$ cat config.mk
export PLATFORM = asap7
export DESIGN_NAME = penc_norm_pipe_flat
export DESIGN_NICKNAME = d
export VERILOG_FILES = /design/src/rtl/penc_norm_pipe_if.sv /design/src/rtl/penc_norm_pipe.sv /design/src/flat_wrapper.sv
export SDC_FILE = /design/constraint.sdc
export NUM_CORES = 1
export LEC_CHECK = 0
export ABC_AREA = 0
export BUFFER_PORTS_ARGS = -buffer_cell BUFx2_ASAP7_75t_R
export CAP_MARGIN = 15
export CORE_ASPECT_RATIO = 1.75
export CORE_UTILIZATION = 35
export CORNER = BC
export CTS_CLUSTER_SIZE = 24
export DETAILED_ROUTE_END_ITERATION = 12
export GPL_TIMING_DRIVEN = 0
export MAX_ROUTING_LAYER = M5
export SLEW_MARGIN = 5
export SYNTH_ARGS = -nofsm -noshare
export SYNTH_HDL_FRONTEND = slang
export SYNTH_SLANG_ARGS = --single-unit
$ cat constraint.sdc
# times in ps, capacitances in fF
create_clock -name clk -period 958 [get_ports clk]
set_input_delay 143.7 -clock clk [delete_from_list [all_inputs] [get_ports clk]]
set_output_delay 143.7 -clock clk [all_outputs]
set_load 3 [all_outputs]
$ cat src/rtl/penc_norm_pipe_if.sv
// penc_norm_pipe_if
//   Handshake and data bundle for the pipelined priority encoder / normaliser.
//   The master drives the input word and the downstream ready. The slave (the
//   encoder) returns the input ready and the result fields.
//   Ports and signals:
//     In_valid / In_ready   input-side handshake
//     Din, Lsb_mode, In_tag input word, search direction, sideband tag
//     Out_valid / Out_ready output-side handshake
//     Dout, Valid, Shamt    winning bit index, any-bit-set flag, shift applied
//     Norm, Out_tag         normalised word and the tag of that word
interface penc_norm_pipe_if #(
  parameter int WIDTH = 32,
  parameter int IW    = 5,
  parameter int TAG_W = 4
);
  logic             In_valid;
  logic             In_ready;
  logic [WIDTH-1:0] Din;
  logic             Lsb_mode;
  logic [TAG_W-1:0] In_tag;
  logic             Out_valid;
  logic             Out_ready;
  logic [IW-1:0]    Dout;
  logic             Valid;
  logic [IW-1:0]    Shamt;
  logic [WIDTH-1:0] Norm;
  logic [TAG_W-1:0] Out_tag;

  modport master (
    output In_valid, Din, Lsb_mode, In_tag, Out_ready,
    input  In_ready, Out_valid, Dout, Valid, Shamt, Norm, Out_tag
  );

  modport slave (
    input  In_valid, Din, Lsb_mode, In_tag, Out_ready,
    output In_ready, Out_valid, Dout, Valid, Shamt, Norm, Out_tag
  );
endinterface

$ cat src/rtl/penc_norm_pipe.sv
// penc_norm_pipe
//   Two-stage pipelined priority encoder with normaliser for the FP add/sub
//   datapath. Finds the highest (Lsb_mode=0) or lowest (Lsb_mode=1) set bit of
//   Din, reports its index on Dout and shifts the word so that bit lands at the
//   MSB (or LSB) on Norm. A sideband tag travels with each word.
//   Ports:
//     clk  rising-edge clock
//     rst  synchronous reset, active-high
//     bus  penc_norm_pipe_if slave view (handshakes, input word, results)
//   Stage 1 registers the word plus one 8-bit encoder result per byte group.
//   Stage 2 merges the group results and registers the final outputs.
module penc_norm_pipe #(
  parameter int WIDTH = 32,
  parameter int IW    = 5,
  parameter int TAG_W = 4
) (
  input  logic             clk,
  input  logic             rst,
  penc_norm_pipe_if.slave  bus
);

  localparam int NG = WIDTH / 8;

  // Index of the highest (lsb=0) or lowest (lsb=1) set bit within one byte.
  // Returns 0 for an all-zero byte; the group valid bit qualifies it.
  function automatic logic [2:0] enc8(input logic [7:0] b, input logic lsb);
    logic [2:0] r;
    r = 3'd0;
    if (lsb) begin
      for (int i = 7; i >= 0; i--) begin
        if (b[i]) r = 3'(i);
      end
    end else begin
      for (int i = 0; i < 8; i++) begin
        if (b[i]) r = 3'(i);
      end
    end
    return r;
  endfunction

  // Handshake
  logic v1_q, v1_d;
  logic v2_q, v2_d;
  logic adv1, adv2, in_ready;

  // Stage 1 contents
  logic [WIDTH-1:0]       din1_q, din1_d;
  logic                   lsb1_q, lsb1_d;
  logic [TAG_W-1:0]       tag1_q, tag1_d;
  logic [NG-1:0]          gv1_q, gv1_d;
  logic [NG-1:0][2:0]     gidx1_q, gidx1_d;

  // Stage 2 contents (the visible result)
  logic [IW-1:0]          dout_q, dout_d;
  logic                   valid_q, valid_d;
  logic [IW-1:0]          shamt_q, shamt_d;
  logic [WIDTH-1:0]       norm_q, norm_d;
  logic [TAG_W-1:0]       otag_q, otag_d;

  // Stage 2 combinational merge
  int                     sel_g;
  logic [2:0]             sel_idx;
  logic                   any_v;
  logic [IW-1:0]          idx_c;
  logic [IW-1:0]          shamt_c;

  // Stage 2 can move when it holds nothing or its result leaves this cycle;
  // stage 1 can accept when it is empty or is emptying into stage 2.
  assign adv2     = v1_q & (~v2_q | bus.Out_ready);
  assign in_ready = ~v1_q | adv2;
  assign adv1     = bus.In_valid & in_ready;

  always_comb begin
    v1_d = v1_q;
    if (adv1) begin
      v1_d = 1'b1;
    end else if (adv2) begin
      v1_d = 1'b0;
    end
  end

  always_comb begin
    v2_d = v2_q;
    if (adv2) begin
      v2_d = 1'b1;
    end else if (bus.Out_ready) begin
      v2_d = 1'b0;
    end
  end

  always_comb begin
    din1_d  = din1_q;
    lsb1_d  = lsb1_q;
    tag1_d  = tag1_q;
    gv1_d   = gv1_q;
    gidx1_d = gidx1_q;
    if (adv1) begin
      din1_d = bus.Din;
      lsb1_d = bus.Lsb_mode;
      tag1_d = bus.In_tag;
      for (int g = 0; g < NG; g++) begin
        gv1_d[g]   = |bus.Din[g*8 +: 8];
        gidx1_d[g] = enc8(bus.Din[g*8 +: 8], bus.Lsb_mode);
      end
    end
  end

  // Group pick: the loop direction makes the last valid group visited win,
  // so ascending order finds the highest group and descending the lowest.
  always_comb begin
    sel_g   = 0;
    sel_idx = 3'd0;
    if (lsb1_q) begin
      for (int g = NG - 1; g >= 0; g--) begin
        if (gv1_q[g]) begin
          sel_g   = g;
          sel_idx = gidx1_q[g];
        end
      end
    end else begin
      for (int g = 0; g < NG; g++) begin
        if (gv1_q[g]) begin
          sel_g   = g;
          sel_idx = gidx1_q[g];
        end
      end
    end
  end

  always_comb begin
    any_v   = |gv1_q;
    idx_c   = IW'(sel_g * 8) | IW'(sel_idx);
    shamt_c = lsb1_q ? idx_c : (IW'(WIDTH - 1) - idx_c);
  end

  always_comb begin
    dout_d  = dout_q;
    valid_d = valid_q;
    shamt_d = shamt_q;
    norm_d  = norm_q;
    otag_d  = otag_q;
    if (adv2) begin
      otag_d  = tag1_q;
      valid_d = any_v;
      if (any_v) begin
        dout_d  = idx_c;
        shamt_d = shamt_c;
        norm_d  = lsb1_q ? (din1_q >> shamt_c) : (din1_q << shamt_c);
      end else begin
        dout_d  = '0;
        shamt_d = '0;
        norm_d  = '0;
      end
    end
  end

  always_ff @(posedge clk) begin
    if (rst) begin
      v1_q    <= 1'b0;
      v2_q    <= 1'b0;
      din1_q  <= '0;
      lsb1_q  <= 1'b0;
      tag1_q  <= '0;
      gv1_q   <= '0;
      gidx1_q <= '0;
      dout_q  <= '0;
      valid_q <= 1'b0;
      shamt_q <= '0;
      norm_q  <= '0;
      otag_q  <= '0;
    end else begin
      v1_q    <= v1_d;
      v2_q    <= v2_d;
      din1_q  <= din1_d;
      lsb1_q  <= lsb1_d;
      tag1_q  <= tag1_d;
      gv1_q   <= gv1_d;
      gidx1_q <= gidx1_d;
      dout_q  <= dout_d;
      valid_q <= valid_d;
      shamt_q <= shamt_d;
      norm_q  <= norm_d;
      otag_q  <= otag_d;
    end
  end

  assign bus.In_ready  = in_ready;
  assign bus.Out_valid = v2_q;
  assign bus.Dout      = dout_q;
  assign bus.Valid     = valid_q;
  assign bus.Shamt     = shamt_q;
  assign bus.Norm      = norm_q;
  assign bus.Out_tag   = otag_q;

endmodule

$ cat src/flat_wrapper.sv
// flat-port wrapper written by rule: the top's interface ports become plain ports
module penc_norm_pipe_flat 
#(
  parameter int WIDTH = 32,
  parameter int IW    = 5,
  parameter int TAG_W = 4
)
  (clk, rst, bus_In_valid, bus_Din, bus_Lsb_mode, bus_In_tag, bus_Out_ready, bus_In_ready, bus_Out_valid, bus_Dout, bus_Valid, bus_Shamt, bus_Norm, bus_Out_tag);
  penc_norm_pipe_if #(.WIDTH(WIDTH), .IW(IW), .TAG_W(TAG_W)) bus_i ();
  input  logic clk;
  input  logic rst;
  input wire logic [$bits(bus_i.In_valid)-1:0] bus_In_valid;
  input wire logic [$bits(bus_i.Din)-1:0] bus_Din;
  input wire logic [$bits(bus_i.Lsb_mode)-1:0] bus_Lsb_mode;
  input wire logic [$bits(bus_i.In_tag)-1:0] bus_In_tag;
  input wire logic [$bits(bus_i.Out_ready)-1:0] bus_Out_ready;
  output wire logic [$bits(bus_i.In_ready)-1:0] bus_In_ready;
  output wire logic [$bits(bus_i.Out_valid)-1:0] bus_Out_valid;
  output wire logic [$bits(bus_i.Dout)-1:0] bus_Dout;
  output wire logic [$bits(bus_i.Valid)-1:0] bus_Valid;
  output wire logic [$bits(bus_i.Shamt)-1:0] bus_Shamt;
  output wire logic [$bits(bus_i.Norm)-1:0] bus_Norm;
  output wire logic [$bits(bus_i.Out_tag)-1:0] bus_Out_tag;
  assign bus_i.In_valid = bus_In_valid;
  assign bus_i.Din = bus_Din;
  assign bus_i.Lsb_mode = bus_Lsb_mode;
  assign bus_i.In_tag = bus_In_tag;
  assign bus_i.Out_ready = bus_Out_ready;
  assign bus_In_ready = bus_i.In_ready;
  assign bus_Out_valid = bus_i.Out_valid;
  assign bus_Dout = bus_i.Dout;
  assign bus_Valid = bus_i.Valid;
  assign bus_Shamt = bus_i.Shamt;
  assign bus_Norm = bus_i.Norm;
  assign bus_Out_tag = bus_i.Out_tag;
  penc_norm_pipe #(.WIDTH(WIDTH), .IW(IW), .TAG_W(TAG_W)) u_core (.clk(clk), .rst(rst), .bus(bus_i));
endmodule
==> results of run 1 <==
-- where the power goes --
| part | internal (mW) | switching (mW) | total [mW] |
|---|---|---|---|
| Clock | 0.0689 | 0.0687 | 0.138 |
| Sequential | 0.173 | 0.0104 | 0.184 |
| Combinational | 0.158 | 0.210 | 0.368 |
| Total | 0.400 | 0.289 | 0.689 |
-- per-stage QoR --
stage	worst slack, ps	instance area (sq um)	hold WS [ps]
after global placement	546	156	43.6
after detailed placement	546	156	44.0
after floorplan	598	144	41.8
after CTS	545	159	44.6
final	544	159	43.8
after global routing	542	159	46.3
-- Yosys cell counts, drive strengths merged --
library cell	n	area (sq um)
AO21	150	13.1
BUF	116	9.13
OA211	106	12.4
DFFHQN	102	29.7
OR3	101	8.84
INV	87	3.81
OA21	82	8.37
AND3	76	6.65
NAND2	64	5.66
AND2	42	3.79
NOR2	32	2.86
AOI211	30	5.25
AO221	26	3.79
OAI21	25	2.92
OR4	24	2.45
AOI21	20	2.33
AO32	19	2.22
OR2	17	1.49
OA22	16	2.33
AND4	13	1.33
OR5	12	1.40
OA31	11	2.41
AO211	10	2.33
AO33	10	1.46
AOI221	10	2.04
NOR3	10	1.60
OA222	7	1.22
AO22	6	0.787
AOI22	3	0.437
OAI22	3	0.437
OA221	2	0.467
OA33	2	0.292
AND5	1	0.117
AO222	1	0.175
AO31	1	0.233
NAND3	1	0.160
-- sequential cells by signal, summed over array words and instances, names as in the netlist --
register / count
u_core.bus.Dout: 5
u_core.bus.Valid: 1
u_core.gidx1_q: 12
u_core.bus.Out_valid: 1
u_core.bus.Norm: 32
u_core.gv1_q: 4
u_core.v1_q: 1
u_core.bus.Shamt: 5
u_core.bus.Out_tag: 4
u_core.lsb1_q: 1
u_core.tag1_q: 4
u_core.din1_q: 32
-- worst min-delay path: stages, from the launching register on --
cell	delay (ps)
DFFHQNx1	39
OR3x1	13
OAI21x1	5
-- per-layer routing --
layer	wire, microns	track usage	up-vias
M7	0	-	-
M1	-	-	4909
M6	0	-	0
M4	442	0.0232	362
M5	713	0.103	0
M3	3150	0.321	1221
M2	1590	0.219	7584
-- worst paths after layout --
kind                            start                  end  slack, ps  depth (start not counted)
hold / removal    u_core.bus.Norm[21]  u_core.bus.Norm[21]         44                          2
setup reg to reg      u_core.gv1_q[3]   u_core.bus.Norm[8]        586                         11
hold reg to reg   u_core.bus.Norm[21]  u_core.bus.Norm[21]         44                          2
setup / recovery        bus_Out_ready         bus_In_ready        544                          5
-- area by class of cell --
class                           instances  area share
Buffer                                116      0.0573
Clock buffer                           11      0.0141
Clock inverter                          5     0.00632
Inverter                               87      0.0239
Multi-Input combinational cell        933       0.636
Sequential cell                       102       0.187
Tap cell                              198      0.0362
Timing Repair Buffer                   86      0.0394
-- cells by family after synthesis --
kind of cell           Yosys count  share of synthesized area
flip-flops                     102                      0.207
AND/OR/NAND/NOR                393                      0.252
AO/OA/AOI/OAI                  540                      0.451
buffers and inverters          203                     0.0898
==> flow_summary.json, run 1 <==
{
  "finalSetupTns_ps": 0,
  "fin_util": 0.390,
  "clk_latency_ps": 47,
  "cts_buffer_depth": 2,
  "final_cell_mix": "182 x BUFx2, 150 x AO21x1, 106 x OA211x2",
  "ios": 90,
  "nFillCells": 2190,
  "grt_first_pass_wirelength_microns": 8120,
  "hold_class": "register to register",
  "multiInputGateArea_sq_um": 101,
  "cp_slowest_cell": "OR3x1",
  "drtAntennaViolNets": 0,
  "path_max_fanout": 10,
  "drv_cap": 0,
  "skew_ps": 3.78,
  "cp_num_buf_inv": 4,
  "synth.cell_area_sq_um": 144,
  "slowest_delay_ps": 29,
  "worst_setup_path_start_kind": "input pin",
  "p_total_mw": 0.689,
  "grt_overflow": 0,
  "nNetsFinal": 1376,
  "path_cells": "BUFx2 > OR3x1 > BUFx2 > BUFx2 > BUFx2",
  "status": "finished clean",
  "hold_violations": 0,
  "yosys_warnings": 1,
  "synth-seq-area-share": 0.207,
  "dp_hpwl_microns": 4950,
  "numPortBuffers": 86,
  "final_common_cell": "BUFx2",
  "wl_per_cell_microns": 3.84,
  "vdd_ir_drop_max_mv": 1.31,
  "grt_pass1_vias": 12300,
  "path_clk_slew_ps": 18,
  "cts_buffers": 9,
  "final_cells": 1538,
  "htree_levels": 3,
  "place_inst": 1522,
  "max_freq_ghz": 2.42,
  "ys_types": 42,
  "grt_setup_unrepaired": "no",
  "seq_area_sq_um": 29.7,
  "cp.arrival_ps": 270,
  "tightest_slew_ps": 112,
  "drt_iter0_markers": 380,
  "final_max_slew_viol_count": 0,
  "drtPass1Iterations": 6,
  "fp.coreArea_sq_um": 408,
  "cts-root-buf": "BUFx8",
  "die_x_microns": 17.3,
  "critical_path_class": "input pin to output pin",
  "cts_resized": 0,
  "gp_congestion": 0.838,
  "syn_nets": 1279,
  "cts_setup_buffers": 0,
  "cp-end-kind": "output pin",
  "synth_seq_cells": 102,
  "drt_wl_total_microns": 5900,
  "die_area_sq_um": 500,
  "holdBufCountCts": 0,
  "cts_tree": "done",
  "postSynthAreaPerCell_sq_um": 0.116,
  "drc": 0,
  "cp.required_ps": 814,
  "start_util": 0.352,
  "cpMostUsedCell": "BUFx2",
  "cpLargestDelayFamily": "buffers and inverters",
  "drive_gt1_frac": 0.393,
  "grt_usage": 0.179,
  "powerDensity_mw_per_mm2": 4330,
  "die_h_microns": 28.8,
  "leakagePower_nw": 96.8,
  "min_period_over_period": 0.432,
  "vias": 14100,
  "grt_max_degree": 20,
  "area.growth.synth_to_final_pct": 10.6,
  "fin_crit_ps": 414,
  "row_count": 99,
  "clkSinkCount": 102,
  "viasPerCell": 9.15,
  "synth_cells": 1238,
  "setup_viol": 0,
  "slew_headroom": 0.651,
  "antenna_cells": 0
}
Note: power is estimated with default switching activity, not from simulation.
==> run 2, diff against run 1 <==
Clock period 958 ps to 330 ps, I/O delays scaled along.
==> run 2 against run 1 <==
The flow now finishes with violations (negative setup slack). Non-clock buffer count is 25 higher. Clock skew shrank 0.39 ps. Global-route usage about the same. Register-to-register slack lost 590 ps. Via count barely moved. Core utilization up 1.0 points. Sequential cell count stayed put. Die area unchanged. Clock power increased to 2.9 times the previous value. Routed wire length up 0.14%. Design area up 2.7%. Largest cell class unchanged.
==> flow_summary.json, run 2 (same netlist as run 1, synthesis figures left out) <==
{
  "drtPass1Iterations": 4,
  "worstHoldPathCells": 2,
  "die_area_sq_um": 500,
  "slew_headroom": 0.788,
  "numPortBuffers": 86,
  "powerDensity_mw_per_mm2": 12500,
  "grt_pass1_vias": 12300,
  "clkPwrFrac": 0.195,
  "grt_usage": 0.180,
  "min_period_over_period": 1.01,
  "max_freq_ghz": 3.01,
  "final_common_cell": "BUFx2",
  "antenna_cells": 0,
  "place_ws_ps": -28.7,
  "cts_buffer_depth": 2,
  "skew_ps": 3.39,
  "swShare": 0.414,
  "drive_gt1_frac": 0.419,
  "viasPerCell": 8.99,
  "status": "finished, violations left",
  "fp.coreArea_sq_um": 408,
  "row_count": 99,
  "ios": 90,
  "fin_area_sq_um": 164,
  "drt_wl_total_microns": 5910,
  "htree_levels": 3,
  "drv_cap": 0,
  "cp-end-kind": "register",
  "vdd_ir_drop_max_mv": 3.82,
  "p_seq_frac": 0.261,
  "drtAntennaViolNets": 0,
  "violations": "negative setup slack",
  "fin_crit_ps": 333,
  "start_util": 0.352,
  "r2r-start": "u_core.gv1_q[2]",
  "grt_overflow": 0,
  "cts-root-buf": "BUFx8",
  "drt_iter0_markers": 452,
  "cts_tree": "done",
  "nNetsFinal": 1402,
  "cp.required_ps": 367,
  "postPlaceCellArea_sq_um": 156,
  "final_max_slew_viol_count": 0,
  "finalSetupTns_ps": -6.44,
  "dp_hpwl_microns": 4950,
  "cts_buffers": 9,
  "hold_start": "bus_In_tag[1]",
  "worst_setup_path_start_kind": "register",
  "comb_power_share": 0.544,
  "die_h_microns": 28.8,
  "final_cell_mix": "160 x BUFx2, 146 x AO21x1, 106 x OA211x2",
  "hold_class": "input pin to register",
  "min_to": "u_core.tag1_q[1]",
  "grt_setup_unrepaired": "yes",
  "die_x_microns": 17.3,
  "fin_util": 0.400,
  "clkSinkCount": 102,
  "fin_ws_ps": -2.77,
  "intPower_mw": 1.20,
  "path_max_fanout": 11,
  "cp.arrival_ps": 369,
  "wl_per_cell_microns": 3.78,
  "leakagePower_nw": 102,
  "reg2reg_depth": 13,
  "r2r_setup_slack_ps": -3,
  "grt_max_degree": 20,
  "r2r_end": "u_core.bus.Norm[31]",
  "drc": 0,
  "setup_viol": 4,
  "holdBufCountCts": 0,
  "fin_hold_ws_ps": 21.7,
  "area.growth.synth_to_final_pct": 13.6,
  "critical_path_class": "register to register",
  "hold_violations": 0,
  "clk_latency_ps": 46,
  "power_switching_mw": 0.848,
  "gp_congestion": 0.838,
  "grt_first_pass_wirelength_microns": 8140,
  "path_clk_slew_ps": 18,
  "tightest_slew_ps": 67.8,
  "vias": 14100
}
==> run 2: cell types whose count changed in the layout (fill, tap and decap cells not counted), sizes merged <==
cell / previous run / this run
BUF: 213 / 238
AND2: 42 / 43
==> run 2: worst max path at each step <==
stage	slack (ps)	to	cells after the start	start
after global placement	-31	u_core.bus.Norm[0]	11	u_core.gv1_q[3]
after CTS	-0.5	u_core.bus.Norm[31]	12	u_core.gv1_q[1]
after detailed placement	-29	u_core.bus.Norm[0]	11	u_core.gv1_q[3]
final	-3	u_core.bus.Norm[31]	13	u_core.gv1_q[2]
after global routing	-5	u_core.bus.Norm[31]	13	u_core.gv1_q[2]
after floorplan	16	u_core.bus.Norm[9]	11	u_core.gv1_q[1]
==> run 2: final cells by class <==
class                   count  area (sq um)
fillers                  2175           245
multi-input cells         934           102
flip-flops and latches    102          29.8
plain buffers             115          10.3
repair buffers            112          8.78
well taps                 198          5.77
inverters                  87          3.88
clock buffers              11          2.25
clock inverters             5          1.01
==> run 2: power by group through the flow <==
stage	logic [mW]	registers (mW)	clock network, mW
3_5_place_dp	1.04	0.548	0
2_1_floorplan	0.835	0.542	0
3_3_place_gp	1.04	0.548	0
4_1_cts	1.05	0.533	0.401
5_1_grt	1.12	0.535	0.416
6_report	1.11	0.534	0.400
==> run 2: through the flow <==
| stage | cells | power (mW) |
|---|---|---|
| 2_1_floorplan | 1238 | 1.38 |
| 3_3_place_gp | 1522 | 1.58 |
| 3_5_place_dp | 1522 | 1.58 |
| 4_1_cts | 1545 | 1.99 |
| 5_1_grt | 1564 | 2.07 |
| 6_report | 1564 | 2.05 |
==> run 2: metal layers <==
| metal | wire length, microns | track usage | up-vias |
|---|---|---|---|
| M7 | 0 | - | - |
| M6 | 0 | - | 0 |
| M5 | 726 | 0.105 | 0 |
| M4 | 425 | 0.0233 | 355 |
| M3 | 3160 | 0.321 | 1178 |
| M2 | 1590 | 0.219 | 7568 |
| M1 | - | - | 4962 |
==> run 2: what timing repair did <==
action                     4_1_cts  5_1_grt
setup endpoints to repair       32       26
cloned                           1        0
pin swaps                        4       22
resized for setup               27       43
setup buffers                    7       19
==> run 2: critical path, stage by stage (launching register included) <==
cell,delay (ps)
DFFHQNx1,44
BUFx6f,18
AND2x2,17
BUFx3,21
AO221x1,31
BUFx4f,23
AND2x4,19
BUFx3,14
NAND2x1,14
BUFx2,31
AO21x1,21
OA211x2,26
OR3x1,24
AOI21x1,10
